**config.mk**
```make
export PLATFORM = asap7
export DESIGN_NAME = icache_tag_ram_ctrl_flat
export DESIGN_NICKNAME = d
export VERILOG_FILES = /design/src/rtl/icache_tag_ram_ctrl_pkg.sv /design/src/rtl/icache_tag_ram_ctrl_if.sv /design/src/rtl/icache_tag_ram_ctrl.sv /design/src/flat_wrapper.sv
export SDC_FILE = /design/constraint.sdc
export NUM_CORES = 1
export LEC_CHECK = 0
export BUFFER_PORTS_ARGS = -buffer_cell BUFx4_ASAP7_75t_R
export CAP_MARGIN = 0
export CORE_MARGIN = 2
export CORE_UTILIZATION = 38
export CORNER = BC
export DETAILED_ROUTE_END_ITERATION = 10
export PLACE_DENSITY_LB_ADDON = 0.12
export SYNTH_ARGS = -nofsm -noshare
export SYNTH_HDL_FRONTEND = slang
export SYNTH_SLANG_ARGS = --single-unit
```
**constraint.sdc**
```tcl
# times in ps, capacitances in fF
create_clock -name clk -period 173 [get_ports clk]
set_input_delay 34.6 -clock clk [delete_from_list [all_inputs] [get_ports clk]]
set_output_delay 34.6 -clock clk [all_outputs]
set_load 5 [all_outputs]
```
**src/rtl/icache_tag_ram_ctrl_pkg.sv**
```systemverilog
// Shared types and constants for the L1.5 icache tag RAM controller.
package icache_tag_ctrl_pkg;

   localparam int unsigned TAG_DATA_WIDTH = 7;
   localparam int unsigned TAG_ADDR_WIDTH = 6;
   // The top bit of a tag entry is its valid flag; zero data means invalid.
   localparam int unsigned TAG_VALID_BIT  = TAG_DATA_WIDTH - 1;

   typedef enum logic [1:0] {
      IDLE  = 2'd0,
      FLUSH = 2'd1,
      DONE  = 2'd2
   } tag_state_e;

endpackage

```
**src/rtl/icache_tag_ram_ctrl_if.sv**
```systemverilog
// Requester and tag-RAM port bundle of the icache tag RAM controller.
interface icache_tag_ram_ctrl_if
   import icache_tag_ctrl_pkg::*;
#(
   parameter int unsigned DATA_WIDTH = TAG_DATA_WIDTH,
   parameter int unsigned ADDR_WIDTH = TAG_ADDR_WIDTH
);
   logic                  lookup_req_i;
   logic [ADDR_WIDTH-1:0] lookup_addr_i;
   logic                  lookup_gnt_o;
   logic                  lookup_rvalid_o;
   logic [DATA_WIDTH-1:0] lookup_rdata_o;
   logic                  refill_req_i;
   logic [ADDR_WIDTH-1:0] refill_addr_i;
   logic [DATA_WIDTH-1:0] refill_wdata_i;
   logic                  refill_gnt_o;
   logic                  flush_req_i;
   logic                  flush_ack_o;
   logic                  busy_o;
   logic                  ram_req_o;
   logic                  ram_we_o;
   logic [ADDR_WIDTH-1:0] ram_addr_o;
   logic [DATA_WIDTH-1:0] ram_wdata_o;
   logic [DATA_WIDTH-1:0] ram_rdata_i;

   // Controller view.
   modport slave (
      input  lookup_req_i, lookup_addr_i, refill_req_i, refill_addr_i,
             refill_wdata_i, flush_req_i, ram_rdata_i,
      output lookup_gnt_o, lookup_rvalid_o, lookup_rdata_o, refill_gnt_o,
             flush_ack_o, busy_o, ram_req_o, ram_we_o, ram_addr_o, ram_wdata_o
   );

   // Cache controller plus tag RAM view.
   modport master (
      output lookup_req_i, lookup_addr_i, refill_req_i, refill_addr_i,
             refill_wdata_i, flush_req_i, ram_rdata_i,
      input  lookup_gnt_o, lookup_rvalid_o, lookup_rdata_o, refill_gnt_o,
             flush_ack_o, busy_o, ram_req_o, ram_we_o, ram_addr_o, ram_wdata_o
   );

endinterface

```
**src/rtl/icache_tag_ram_ctrl.sv**
```systemverilog
// Arbitrates lookup/refill/flush access to one single-port icache tag RAM bank.
// Define TAG_FLUSH_ON_RESET_EN to start a full invalidate sweep out of reset.
module icache_tag_ram_ctrl
   import icache_tag_ctrl_pkg::*;
#(
   parameter int unsigned DATA_WIDTH = TAG_DATA_WIDTH,
   parameter int unsigned ADDR_WIDTH = TAG_ADDR_WIDTH
) (
   input  logic                  clk,
   input  logic                  rst_n,
   icache_tag_ram_ctrl_if.slave  bus
);

   localparam int unsigned CNT_LAST = (1 << ADDR_WIDTH) - 1;

   tag_state_e            r_state;
   tag_state_e            w_state_nxt;
   logic [ADDR_WIDTH-1:0] r_cnt;
   logic [ADDR_WIDTH-1:0] w_cnt_nxt;
   logic                  r_rvalid;

   logic                  w_lookup_gnt;
   logic                  w_refill_gnt;
   logic                  w_ram_req;
   logic                  w_ram_we;
   logic [ADDR_WIDTH-1:0] w_ram_addr;
   logic [DATA_WIDTH-1:0] w_ram_wdata;
   logic                  w_busy;
   logic                  w_ack;

   // State, sweep counter and lookup read-valid registers.
   always_ff @(posedge clk or negedge rst_n) begin
      if (!rst_n) begin
`ifdef TAG_FLUSH_ON_RESET_EN
         r_state  <= FLUSH;
`else
         r_state  <= IDLE;
`endif
         r_cnt    <= '0;
         r_rvalid <= 1'b0;
      end else begin
         r_state  <= w_state_nxt;
         r_cnt    <= w_cnt_nxt;
         r_rvalid <= w_lookup_gnt;
      end
   end

   // Next state, fixed-priority arbitration and RAM port drive.
   always_comb begin
      w_state_nxt  = r_state;
      w_cnt_nxt    = r_cnt;
      w_lookup_gnt = 1'b0;
      w_refill_gnt = 1'b0;
      w_ram_req    = 1'b0;
      w_ram_we     = 1'b0;
      w_ram_addr   = '0;
      w_ram_wdata  = '0;
      w_busy       = 1'b0;
      w_ack        = 1'b0;

      case (r_state)
         FLUSH: begin
            w_busy      = 1'b1;
            w_ram_req   = 1'b1;
            w_ram_we    = 1'b1;
            w_ram_addr  = r_cnt;
            w_ram_wdata = DATA_WIDTH'(0);
            w_cnt_nxt   = r_cnt + ADDR_WIDTH'(1);
            if (r_cnt == ADDR_WIDTH'(CNT_LAST)) begin
               w_state_nxt = DONE;
            end
         end
         default: begin
            if (bus.refill_req_i) begin
               w_refill_gnt = 1'b1;
               w_ram_req    = 1'b1;
               w_ram_we     = 1'b1;
               w_ram_addr   = bus.refill_addr_i;
               w_ram_wdata  = bus.refill_wdata_i;
            end else if (bus.lookup_req_i) begin
               w_lookup_gnt = 1'b1;
               w_ram_req    = 1'b1;
               w_ram_addr   = bus.lookup_addr_i;
            end
            // A flush request in the ack cycle is dropped, not queued.
            if (r_state == DONE) begin
               w_ack       = 1'b1;
               w_state_nxt = IDLE;
            end else if (bus.flush_req_i) begin
               w_state_nxt = FLUSH;
               w_cnt_nxt   = '0;
            end
         end
      endcase
   end

   assign bus.lookup_gnt_o    = w_lookup_gnt;
   assign bus.refill_gnt_o    = w_refill_gnt;
   assign bus.lookup_rvalid_o = r_rvalid;
   assign bus.lookup_rdata_o  = bus.ram_rdata_i;
   assign bus.flush_ack_o     = w_ack;
   assign bus.busy_o          = w_busy;
   assign bus.ram_req_o       = w_ram_req;
   assign bus.ram_we_o        = w_ram_we;
   assign bus.ram_addr_o      = w_ram_addr;
   assign bus.ram_wdata_o     = w_ram_wdata;

endmodule

```
**src/flat_wrapper.sv**
```systemverilog
// flat-port wrapper written by rule: the top's interface ports become plain ports
module icache_tag_ram_ctrl_flat import icache_tag_ctrl_pkg::*;
#(
   parameter int unsigned DATA_WIDTH = TAG_DATA_WIDTH,
   parameter int unsigned ADDR_WIDTH = TAG_ADDR_WIDTH
)
  (clk, rst_n, bus_lookup_req_i, bus_lookup_addr_i, bus_refill_req_i, bus_refill_addr_i, bus_refill_wdata_i, bus_flush_req_i, bus_ram_rdata_i, bus_lookup_gnt_o, bus_lookup_rvalid_o, bus_lookup_rdata_o, bus_refill_gnt_o, bus_flush_ack_o, bus_busy_o, bus_ram_req_o, bus_ram_we_o, bus_ram_addr_o, bus_ram_wdata_o);
  icache_tag_ram_ctrl_if #(.DATA_WIDTH(DATA_WIDTH), .ADDR_WIDTH(ADDR_WIDTH)) bus_i ();
  input  logic clk;
  input  logic rst_n;
  input wire logic [$bits(bus_i.lookup_req_i)-1:0] bus_lookup_req_i;
  input wire logic [$bits(bus_i.lookup_addr_i)-1:0] bus_lookup_addr_i;
  input wire logic [$bits(bus_i.refill_req_i)-1:0] bus_refill_req_i;
  input wire logic [$bits(bus_i.refill_addr_i)-1:0] bus_refill_addr_i;
  input wire logic [$bits(bus_i.refill_wdata_i)-1:0] bus_refill_wdata_i;
  input wire logic [$bits(bus_i.flush_req_i)-1:0] bus_flush_req_i;
  input wire logic [$bits(bus_i.ram_rdata_i)-1:0] bus_ram_rdata_i;
  output wire logic [$bits(bus_i.lookup_gnt_o)-1:0] bus_lookup_gnt_o;
  output wire logic [$bits(bus_i.lookup_rvalid_o)-1:0] bus_lookup_rvalid_o;
  output wire logic [$bits(bus_i.lookup_rdata_o)-1:0] bus_lookup_rdata_o;
  output wire logic [$bits(bus_i.refill_gnt_o)-1:0] bus_refill_gnt_o;
  output wire logic [$bits(bus_i.flush_ack_o)-1:0] bus_flush_ack_o;
  output wire logic [$bits(bus_i.busy_o)-1:0] bus_busy_o;
  output wire logic [$bits(bus_i.ram_req_o)-1:0] bus_ram_req_o;
  output wire logic [$bits(bus_i.ram_we_o)-1:0] bus_ram_we_o;
  output wire logic [$bits(bus_i.ram_addr_o)-1:0] bus_ram_addr_o;
  output wire logic [$bits(bus_i.ram_wdata_o)-1:0] bus_ram_wdata_o;
  assign bus_i.lookup_req_i = bus_lookup_req_i;
  assign bus_i.lookup_addr_i = bus_lookup_addr_i;
  assign bus_i.refill_req_i = bus_refill_req_i;
  assign bus_i.refill_addr_i = bus_refill_addr_i;
  assign bus_i.refill_wdata_i = bus_refill_wdata_i;
  assign bus_i.flush_req_i = bus_flush_req_i;
  assign bus_i.ram_rdata_i = bus_ram_rdata_i;
  assign bus_lookup_gnt_o = bus_i.lookup_gnt_o;
  assign bus_lookup_rvalid_o = bus_i.lookup_rvalid_o;
  assign bus_lookup_rdata_o = bus_i.lookup_rdata_o;
  assign bus_refill_gnt_o = bus_i.refill_gnt_o;
  assign bus_flush_ack_o = bus_i.flush_ack_o;
  assign bus_busy_o = bus_i.busy_o;
  assign bus_ram_req_o = bus_i.ram_req_o;
  assign bus_ram_we_o = bus_i.ram_we_o;
  assign bus_ram_addr_o = bus_i.ram_addr_o;
  assign bus_ram_wdata_o = bus_i.ram_wdata_o;
  icache_tag_ram_ctrl #(.DATA_WIDTH(DATA_WIDTH), .ADDR_WIDTH(ADDR_WIDTH)) u_core (.clk(clk), .rst_n(rst_n), .bus(bus_i));
endmodule
```
==> results by group, run 1 <==
Logic synthesis
  – Ys async rst share: 1.00
  – #FFs+latches synth: 9
  – Synth top area cells: DFFASRHQNx1, AND3x1, OA21x2, BUFx2, AO22x1
  – Post-synth top flop: DFFASRHQNx1
  – Syn Area/Cell: about 0.12 µm²
  – Compound-Gate Fraction of Synth Area: 0.283
  – Cell taking the most area after synthesis: DFFASRHQNx1
  – Cells after Synth: 84
  – Warnings from Yosys: 1
  – Yosys top cell area share: 0.330
  – Post-synthesis simple-gate area fraction: 0.234
  – Post-synthesis adder-cell area fraction: 0.0127
  – Cell Area, Synth: slightly above 10 µm²
  – Seq/Total Area, Yosys: 0.330
  – Synth unique cells: 22
  – Main combinational cell family by area after synthesis: compound AO/OA/AOI/OAI gates
  – Xor/xnor cell area share of the yosys netlist: 0

Detailed routing
  – Post-DR vias/cell: 5.58
  – DRT Pass-1 Iters: 2
  – ANT nets after route: 0
  – Wire per inst: 1.98 µm
  – Routed wire length: 378 µm
  – # DRC: 0
  – Initial DRC Count: 19
  – DR vias: 1,066

Placed design
  – RD Place Congestion: ~0.50
  – PortBufs: between 40 and 50
  – Hpwl dp: 295 µm

STA
  – Post-route clock period utilization: 1.17
  – PnR worst setup slack: -29.2 ps
  – Fin Setup TNS: -416 ps
  – Slew @ Worst Pin: 44.0 ps
  – Final min period: about 200 ps
  – RSZ-0062 raised after global routing: yes
  – Slew margin rel.: 0.863
  – Final hold vios: 0
  – Max Clk Rate: 4.95 GHz
  – Max-slew violations: 0
  – # setup viols final: 19
  – Final clock skew: around 1.5 ps

Setup path
  – Register-to-register setup slack: 10 ps
  – Capture point of the worst reg-to-reg path: u_core.r_cnt[4]$_DFFE_PN0P_
  – Worst r2r src: u_core.r_state[0]$_DFFE_PN0P_
  – Startpoint Class: flip-flop
  – CP Class: flip-flop to output pin
  – Reg2reg path depth: 9
  – Worst Path Required: 138 ps
  – Worst EP arrival: 168 ps
  – Worst setup EP type: output pin
  – Worst-path fanout max: 5

Finish
  – ANT cells: 0
  – Layout fillers: 138
  – Fin nets: about 190
  – Layout area overhead: 89.1%
  – Share of cells above drive strength 1: 0.665

Die
  – Initial Util: 0.415
  – FP Rows: 18
  – I/O pins: 58
  – Chip Height: 9.22 µm
  – Core area: 24.9 µm²
  – Die W: 9.22 µm
  – Die Area: ~85 µm²

Pwr
  – Leakage: 14.3 nW
  – P per Cell Area: 28,100 nW/µm²
  – Worst vdd ir: roughly 14,000 µV
  – Final total power: 0.000549 W

Global routing
  – M4 Resource Use GR: 0.0323
  – GRT Max-Usage Layer: M3
  – First-pass GRT wire length: 542 µm
  – M2 GRT Util: 0.0775
  – Vias in the first global route: 1,066
  – Largest net degree at the start of global routing: 16
  – Grt ovf: 0
  – M3 Usage GRT: 0.0937
  – All-Layer GR Usage: 0.0500

CTS
  – Clk buf depth: 2
  – Clock transition at path regs: about 14 ps
  – CTS H-tree depth: 1
  – CTS Buf Count: 3
  – CTS Sinks: 9
  – Worst skew pair latency: 29 ps
  – Root buffer cell: BUFx2
  – CTS tree: done
  – Post-CTS Hold Buffers: 0

Run status
  – Status: finished, violations left
  – Failing checks: setup timing

Run
  – MaxCap Viol Count: 0

Min path
  – Min-Delay Path Class: input pin to async pin
## metal layers
metal  up-vias  part of all wire  wire length [µm]
M1         416                 -                 -
M2         532              0.29               109
M3          70              0.47               178
M4          48              0.10                39
M5           0              0.13                50
M6           0                 0                 0
M7           -                 0                 0
## Yosys cell counts (all sizes together) (2+ instances only)
master and instances:
DFFASRHQN 9, AND3 11, NOR2 3, NAND2 4, OR4 2, AO221 2
OR3 2, AO21 5, AO22 4, BUF 11, AND2 3, INV 10
OAI22 2, OAI21 4, OA21 9
## how the worst max path moves through the flow
stage / slack, ps / end / start
after floorplan: -12 / bus_ram_addr_o[4] / u_core.r_state[0]$_DFFE_PN0P_
after global placement: 1 / bus_ram_addr_o[3] / u_core.r_state[0]$_DFFE_PN0P_
after detailed placement: -0.7 / bus_ram_addr_o[3] / u_core.r_state[0]$_DFFE_PN0P_
after CTS: -29 / bus_ram_addr_o[3] / u_core.r_state[0]$_DFFE_PN0P_
after global routing: -35 / bus_ram_addr_o[3] / u_core.r_state[0]$_DFFE_PN0P_
final: -29 / bus_ram_addr_o[1] / u_core.r_state[0]$_DFFE_PN0P_
## where the power goes
part	leakage [nW]	switching, W	internal [W]
sequential	0.986	0.0000260	0.0000964
combinational	13.2	0.000158	0.000209
clock	0.174	0.0000290	0.0000306
total	14.3	0.000213	0.000336
## area by class of cell
cell class              count  area, µm²  share of cell area
clock buffers               4      0.292              0.0149
tie cells                   9      0.394              0.0201
flip-flops and latches      9       3.41               0.174
inverters                  10      0.496              0.0254
multi-input cells          53       5.98               0.306
well taps                  36       1.05              0.0537
repair buffers             70       7.93               0.406
## layout by cell type (no fill, tap or decap), types with 2 or more instances in the layout
master       instances
BUFx3               21
NAND2x2              4
OR4x1                2
AO21x1               5
OAI22x1              2
OR3x1                2
DFFASRHQNx1          9
BUFx2                4
TIEHIx1              9
AND3x1               4
OA21x2               9
AO221x1              2
AO22x1               4
INVx2                2
NOR2x1               2
OAI21x1              4
BUFx6f              25
INVx1                7
AND3x2               6
BUFx4               24
AND2x4               2
## through the flow
step / hold slack [ps] / utilization / instance area [µm²] / setup slack, ps / cells
after floorplan: 17.7 / - / 11.0 / -11.7 / 92
after global placement: 42.8 / 0.681 / 17.0 / 1.32 / 176
after detailed placement: 42.6 / 0.681 / 17.0 / -0.655 / 176
after CTS: 3.76 / 0.749 / 18.7 / -28.7 / 184
after global routing: 3.29 / 0.784 / 19.6 / -35.0 / 191
final: 3.17 / 0.784 / 19.6 / -29.2 / 191
## critical path, stage by stage (launching register included)
cell,delay (ps)
DFFASRHQNx1,46
INVx2,11
NAND2x2,12
INVx3,11
BUFx6f,17
NAND2x2,9
OA21x2,17
BUFx6f,13
## cell families after synthesis
group                      after synthesis
and+or+nand+nor                         26
buffers and inverters                   21
other                                    1
AOI/OAI and AO/OA                       26
adders and majority gates                1
DFF                                      9
## repair_timing
action / 4_1_cts / 5_1_grt
gates resized for setup: 43 / 6
endpoints found under the hold margin: 0 / 0
pin swaps: 2 / 5
cloned: 0 / 1
setup buffers: 4 / 6
endpoints found under the setup margin: 19 / 19
## flip-flops by register name, indices dropped and copies added (netlist names)
signal,cells
u_core.r_cnt,6
u_core.bus.lookup_rvalid_o,1
u_core.r_state,2
No activity file was read; power rests on OpenSTA's default activity.
==> run 2, diff against run 1 <==
Settings changed: REMOVE_ABC_BUFFERS from default to 1.
==> run 2 against run 1 <==
Effect of this change:
- the flow still finishes with violations (setup timing)
- via count shrank 2.4%
- die area is the same
- sequential cell count did not move
- cell area fell by 6.2%
- hold slack gained 0.58 ps
- total power decreased by 7.2%
- cell count down 3.7%
- register-to-register slack got worse by 5 ps
- wire length down 14%
- sequential power is 5% lower
- critical path depth stayed put
==> results by group, run 2 (synthesis gave the netlist of run 1 again) <==
Die
  – FP Rows: 18
  – Initial Util: 0.415
  – Die W: approximately 9.2 µm
  – Core area: 24.9 µm²
  – I/O pins: between 50 and 60
  – Die Area: 84.9 µm²
  – Chip Height: 9.22 µm

Global routing
  – Vias in the first global route: 999
  – Largest net degree at the start of global routing: 16
  – All-Layer GR Usage: 0.0459
  – Grt ovf: 0
  – First-pass GRT wire length: 503 µm

Pwr
  – Combinational power share: 0.657
  – Clock share of power: 0.115
  – Leakage: 12.9 nW
  – Reg power frac: 0.228
  – Switching share of total power: 0.389
  – Int Pwr: 0.000311 W
  – Net Sw Power: ~0.00020 W
  – P per Cell Area: 27,800 nW/µm²
  – Worst vdd ir: around 12,000 µV

Detailed routing
  – # DRC: 0
  – Post-DR vias/cell: 5.65
  – Routed wire length: 325 µm
  – DRT Pass-1 Iters: 3
  – Wire per inst: 1.77 µm
  – ANT nets after route: 0
  – DR vias: 1,040
  – Initial DRC Count: 28

STA
  – PnR worst setup slack: -30.9 ps
  – Slew margin rel.: 0.881
  – Final hold vios: 0
  – Max Clk Rate: 4.90 GHz
  – Min Hold Slack: about 3.7 ps
  – Post-route clock period utilization: 1.18
  – Slew @ Worst Pin: roughly 38 ps
  – Final min period: a little over 200 ps
  – Final clock skew: 1.35 ps
  – RSZ-0062 raised after global routing: yes
  – Max-slew violations: 0
  – # setup viols final: 18

Setup path
  – CP Launch Point: u_core.r_state[0]$_DFFE_PN0P_
  – Worst Path Required: ~140 ps
  – Worst r2r src: u_core.r_state[1]$_DFFE_PN0P_
  – Slowest cell on crit path: DFFASRHQNx1
  – CP delay by family, top: buffers and inverters
  – Startpoint Class: flip-flop
  – Worst-path fanout max: 5
  – Crit path buf inv count: 4
  – CP max stage delay: approximately 46 ps
  – Worst path cell trace: INVx2 -> NAND2x2 -> INVx2 -> BUFx6f -> AO221x1 -> OA21x2 -> BUFx6f
  – Register-to-register setup slack: 5 ps
  – Worst EP arrival: 169 ps
  – Reg2reg path depth: 6
  – Worst setup EP type: output pin
  – CP Class: flip-flop to output pin
  – Capture point of the worst reg-to-reg path: u_core.r_cnt[4]$_DFFE_PN0P_

Run
  – MaxCap Viol Count: 0

Finish
  – ANT cells: 0
  – Layout area overhead: 77.4%
  – Final core occ: 0.736
  – Layout fillers: 151
  – Number of flip-flops in the largest register: 6
  – Commonest non-fill, non-tap cell in the layout: BUFx4
  – Commonest cells after routing, fill and taps aside: BUFx4, BUFx6f, BUFx3
  – Fin nets: 180
  – Share of cells above drive strength 1: 0.588
  – Top reg by flops: u_core.r_cnt

CTS
  – Root buffer cell: BUFx2
  – Worst skew pair latency: 29 ps
  – Post-CTS Hold Buffers: 0
  – CTS tree: done
  – CTS Buf Count: 3
  – CTS H-tree depth: 1
  – Clock transition at path regs: 13 ps
  – CTS Sinks: 9
  – Clk buf depth: 2

Placed design
  – PortBufs: 43
  – Hpwl dp: 271 µm
  – RD Place Congestion: roughly 0.5

Run status
  – Status: finished, violations left
  – Failing checks: setup timing

Min path
  – Min-Delay Path Class: input pin to async pin
==> run 2: cell types whose count changed in the layout (fill, tap and decap cells not counted), sizes merged <==
cell,previous run,this run
BUF,74,67
==> run 2: metal layers <==
layer / vias to the layer above / wire (µm) / track usage
M5: 10 / 45 / 0.0365
M6: 0 / 2 / 0.00571
M1: 402 / - / -
M3: 59 / 161 / 0.0908
M7: - / 0 / 0
M2: 522 / 90 / 0.0714
M4: 47 / 25 / 0.0244
==> run 2: worst max path at each step <==
stage	to	cells after the start
3_5_place_dp	bus_ram_addr_o[5]	7
3_3_place_gp	bus_ram_addr_o[5]	7
5_1_grt	bus_ram_addr_o[5]	7
4_1_cts	bus_ram_addr_o[5]	7
2_1_floorplan	bus_ram_addr_o[2]	5
6_report	bus_ram_addr_o[5]	7
==> run 2: power by group through the flow <==
| stage | Clock [W] | Combinational [W] | Sequential, W |
|---|---|---|---|
| after floorplan | 0 | 0.000156 | 0.000130 |
| after detailed placement | 0 | 0.000307 | 0.000118 |
| after global placement | 0 | 0.000307 | 0.000117 |
| final | 0.0000588 | 0.000335 | 0.000116 |
| after CTS | 0.0000586 | 0.000329 | 0.000116 |
| after global routing | 0.0000618 | 0.000347 | 0.000118 |
==> run 2: area by class of cell <==
class | count | area [µm²] | area share
clock buffer | 4 | 0.292 | 0.0159
inverter | 10 | 0.481 | 0.0262
multi-input combinational | 53 | 5.61 | 0.306
sequential | 9 | 3.41 | 0.186
tap | 36 | 1.05 | 0.0572
tie | 9 | 0.394 | 0.0215
timing repair buffer | 63 | 7.10 | 0.387
==> run 2: timing repair <==
action | 4_1_cts | 5_1_grt
resized for setup | 22 | 23
gates cloned | 1 | 0
pin swaps | 2 | 0
endpoints found under the setup margin | 19 | 19
setup buffers | 2 | 2
hold endpoints to repair | 0 | 0
==> run 2: metrics by stage <==
step / power (W) / setup TNS [ps] / setup slack [ps] / instances / cell area, µm²
after floorplan: 0.000286 / -336 / -50.7 / 81 / 9.74
after global placement: 0.000424 / -9.12 / -4.27 / 175 / 16.5
after detailed placement: 0.000425 / -18.3 / -6.29 / 175 / 16.5
after CTS: 0.000504 / -413 / -30.5 / 182 / 17.6
after global routing: 0.000527 / -424 / -36.0 / 184 / 18.3
final: 0.000510 / -340 / -30.9 / 184 / 18.3
==> run 3, diff against run 2 <==
Settings changed: RECOVER_POWER from default to 50.
==> run 3 against run 2 <==
Effect of this change:
- the flow still finishes with violations (setup timing)
- maximum frequency did not move
- register-to-register slack barely moved
- non-clock buffer count unchanged
- critical path depth unchanged
- sequential share of layout area about the same
- via count is essentially flat
- critical path type unchanged
- clock-buffer cell count did not move
- clock skew did not move
- largest power group unchanged
- combinational power hardly changed
==> results by group, run 3 (synthesis gave the netlist of run 1 again) <==
Die
  – Die W: 9.22 µm
  – Die Area: 84.9 µm²
  – Chip Height: 9.22 µm
  – Core area: 24.9 µm²
  – FP Rows: 18
  – Initial Util: 0.415
  – I/O pins: 58

Global routing
  – M4 Resource Use GR: 0.0244
  – All-Layer GR Usage: 0.0459
  – Grt ovf: 0
  – Vias in the first global route: 999
  – First-pass GRT wire length: 503 µm
  – GRT Max-Usage Layer: M3
  – Largest net degree at the start of global routing: 16
  – M2 GRT Util: 0.0714
  – M3 Usage GRT: 0.0908

Setup path
  – Register-to-register setup slack: 5 ps
  – Worst path cell trace: INVx2 -> NAND2x2 -> INVx2 -> BUFx6f -> AO221x1 -> OA21x2 -> BUFx6f
  – Worst r2r src: u_core.r_state[1]$_DFFE_PN0P_
  – Worst EP arrival: between 150 and 200 ps
  – CP max stage delay: 46 ps
  – Capture point of the worst reg-to-reg path: u_core.r_cnt[4]$_DFFE_PN0P_
  – Worst-path fanout max: 5
  – Startpoint Class: flip-flop
  – Reg2reg path depth: 6
  – Slowest cell on crit path: DFFASRHQNx1
  – Worst Path Required: 138 ps
  – Worst setup EP type: output pin
  – CP Class: flip-flop to output pin
  – CP delay by family, top: buffers and inverters
  – Crit path buf inv count: 4

STA
  – Slew @ Worst Pin: 38.2 ps
  – Max Clk Rate: 4.90 GHz
  – Min Hold Slack: 3.64 ps
  – # setup viols final: 18
  – Fin Setup TNS: -340 ps
  – Final hold vios: 0
  – Max-slew violations: 0
  – Slew margin rel.: 0.881
  – Final min period: ~200 ps
  – PnR worst setup slack: -30.9 ps
  – RSZ-0062 raised after global routing: yes
  – Final clock skew: approximately 1.3 ps
  – Post-route clock period utilization: 1.18

Run
  – MaxCap Viol Count: 0

Detailed routing
  – DR vias: 1,039
  – Initial DRC Count: 28
  – DRT Pass-1 Iters: 3
  – Post-DR vias/cell: 5.65
  – Wire per inst: 1.77 µm
  – M4 wire len: between 20 and 30 µm
  – # DRC: 0
  – M3 routed WL: roughly 160 µm
  – ANT nets after route: 0
  – M2 WL: 90 µm
  – Routed wire length: about 330 µm

CTS
  – Root buffer cell: BUFx2
  – CTS Buf Count: 3
  – CTS Sinks: 9
  – CTS H-tree depth: 1
  – Post-CTS Hold Buffers: 0
  – Clk buf depth: 2
  – CTS tree: done
  – Worst skew pair latency: ~29 ps
  – Clock transition at path regs: 13 ps

Placed design
  – PortBufs: 43
  – Hpwl dp: 271 µm
  – RD Place Congestion: around 0.51
  – Placed Area: roughly 17 µm²

Finish
  – ANT cells: 0
  – Fin nets: 180
  – Final core occ: 0.735
  – Multi-input combinational cell area: about 5.6 µm²
  – Top reg by flops: u_core.r_cnt
  – Layout fillers: 151
  – Final non-filler cell area: 18.3 µm²
  – Share of cells above drive strength 1: 0.588
  – Number of flip-flops in the largest register: 6
  – Commonest non-fill, non-tap cell in the layout: BUFx4
  – Register area: around 3.4 µm²
  – Commonest cells after routing, fill and taps aside: BUFx4, BUFx6f, BUFx3
  – Layout area overhead: 77.2%

Pwr
  – Leakage: approximately 13 nW
  – Worst vdd ir: 12,500 µV
  – P per Cell Area: between 20,000 and 30,000 nW/µm²
  – Final total power: 0.000509 W

Run status
  – Failing checks: setup timing
  – Status: finished, violations left

Min path
  – Min-Delay Path Class: input pin to async pin
## run 3: cell count changes in the layout (fill, tap and decap cells not counted)
cell and change:
BUFx2 +1, BUFx4 -1
## run 3: power breakdown
group	leakage [nW]	switching [W]	internal [W]	total, W
registers	0.986	0.0000197	0.0000964	0.000116
clock network	0.174	0.0000282	0.0000306	0.0000588
logic	11.7	0.000150	0.000184	0.000334
## run 3: metal layers
metal	share of wire	vias up
M4	0.077	47
M3	0.50	59
M5	0.14	10
M6	0.0062	0
M1	-	402
M7	0	-
M2	0.28	521
## run 3: worst reg2reg max path, delay by kind of cell (launching register included)
| kind | cells | stage delay [ps] |
|---|---|---|
| flip-flops | 1 | 50 |
| buffers and inverters | 3 | 47 |
| AO/OA/AOI/OAI | 2 | 29 |
| adder cells (fa/ha/maj) | 1 | 28 |
## run 3: worst max-delay path by stage
stage / end / slack, ps / start / depth (start not counted)
3_5_place_dp: bus_ram_addr_o[5] / -6 / u_core.r_state[0]$_DFFE_PN0P_ / 7
6_report: bus_ram_addr_o[5] / -31 / u_core.r_state[0]$_DFFE_PN0P_ / 7
3_3_place_gp: bus_ram_addr_o[5] / -4 / u_core.r_state[0]$_DFFE_PN0P_ / 7
4_1_cts: bus_ram_addr_o[5] / -31 / u_core.r_state[0]$_DFFE_PN0P_ / 7
2_1_floorplan: bus_ram_addr_o[2] / -51 / u_core.r_state[0]$_DFFE_PN0P_ / 5
5_1_grt: bus_ram_addr_o[5] / -36 / u_core.r_state[0]$_DFFE_PN0P_ / 7
## run 3: layout make-up
cell class              instances  share of cell area
repair buffers                 63               0.386
multi-input cells              53               0.307
flip-flops and latches          9               0.186
well taps                      36              0.0573
inverters                      10              0.0263
tie cells                       9              0.0215
clock buffers                   4              0.0159
## run 3: through the flow
stage	std cells	worst slack, ps
floorplan	81	-50.7
global placement	175	-4.27
detailed placement	175	-6.29
CTS	182	-30.5
global route	184	-36.0
finish	184	-30.9
## run 3: what timing repair did
| action | CTS | global route |
|---|---|---|
| pin swaps | 2 | 0 |
| setup buffers | 2 | 2 |
| resized for setup | 22 | 23 |
| setup endpoints to repair | 19 | 19 |
| gates cloned | 1 | 0 |
| endpoints found under the hold margin | 0 | 0 |
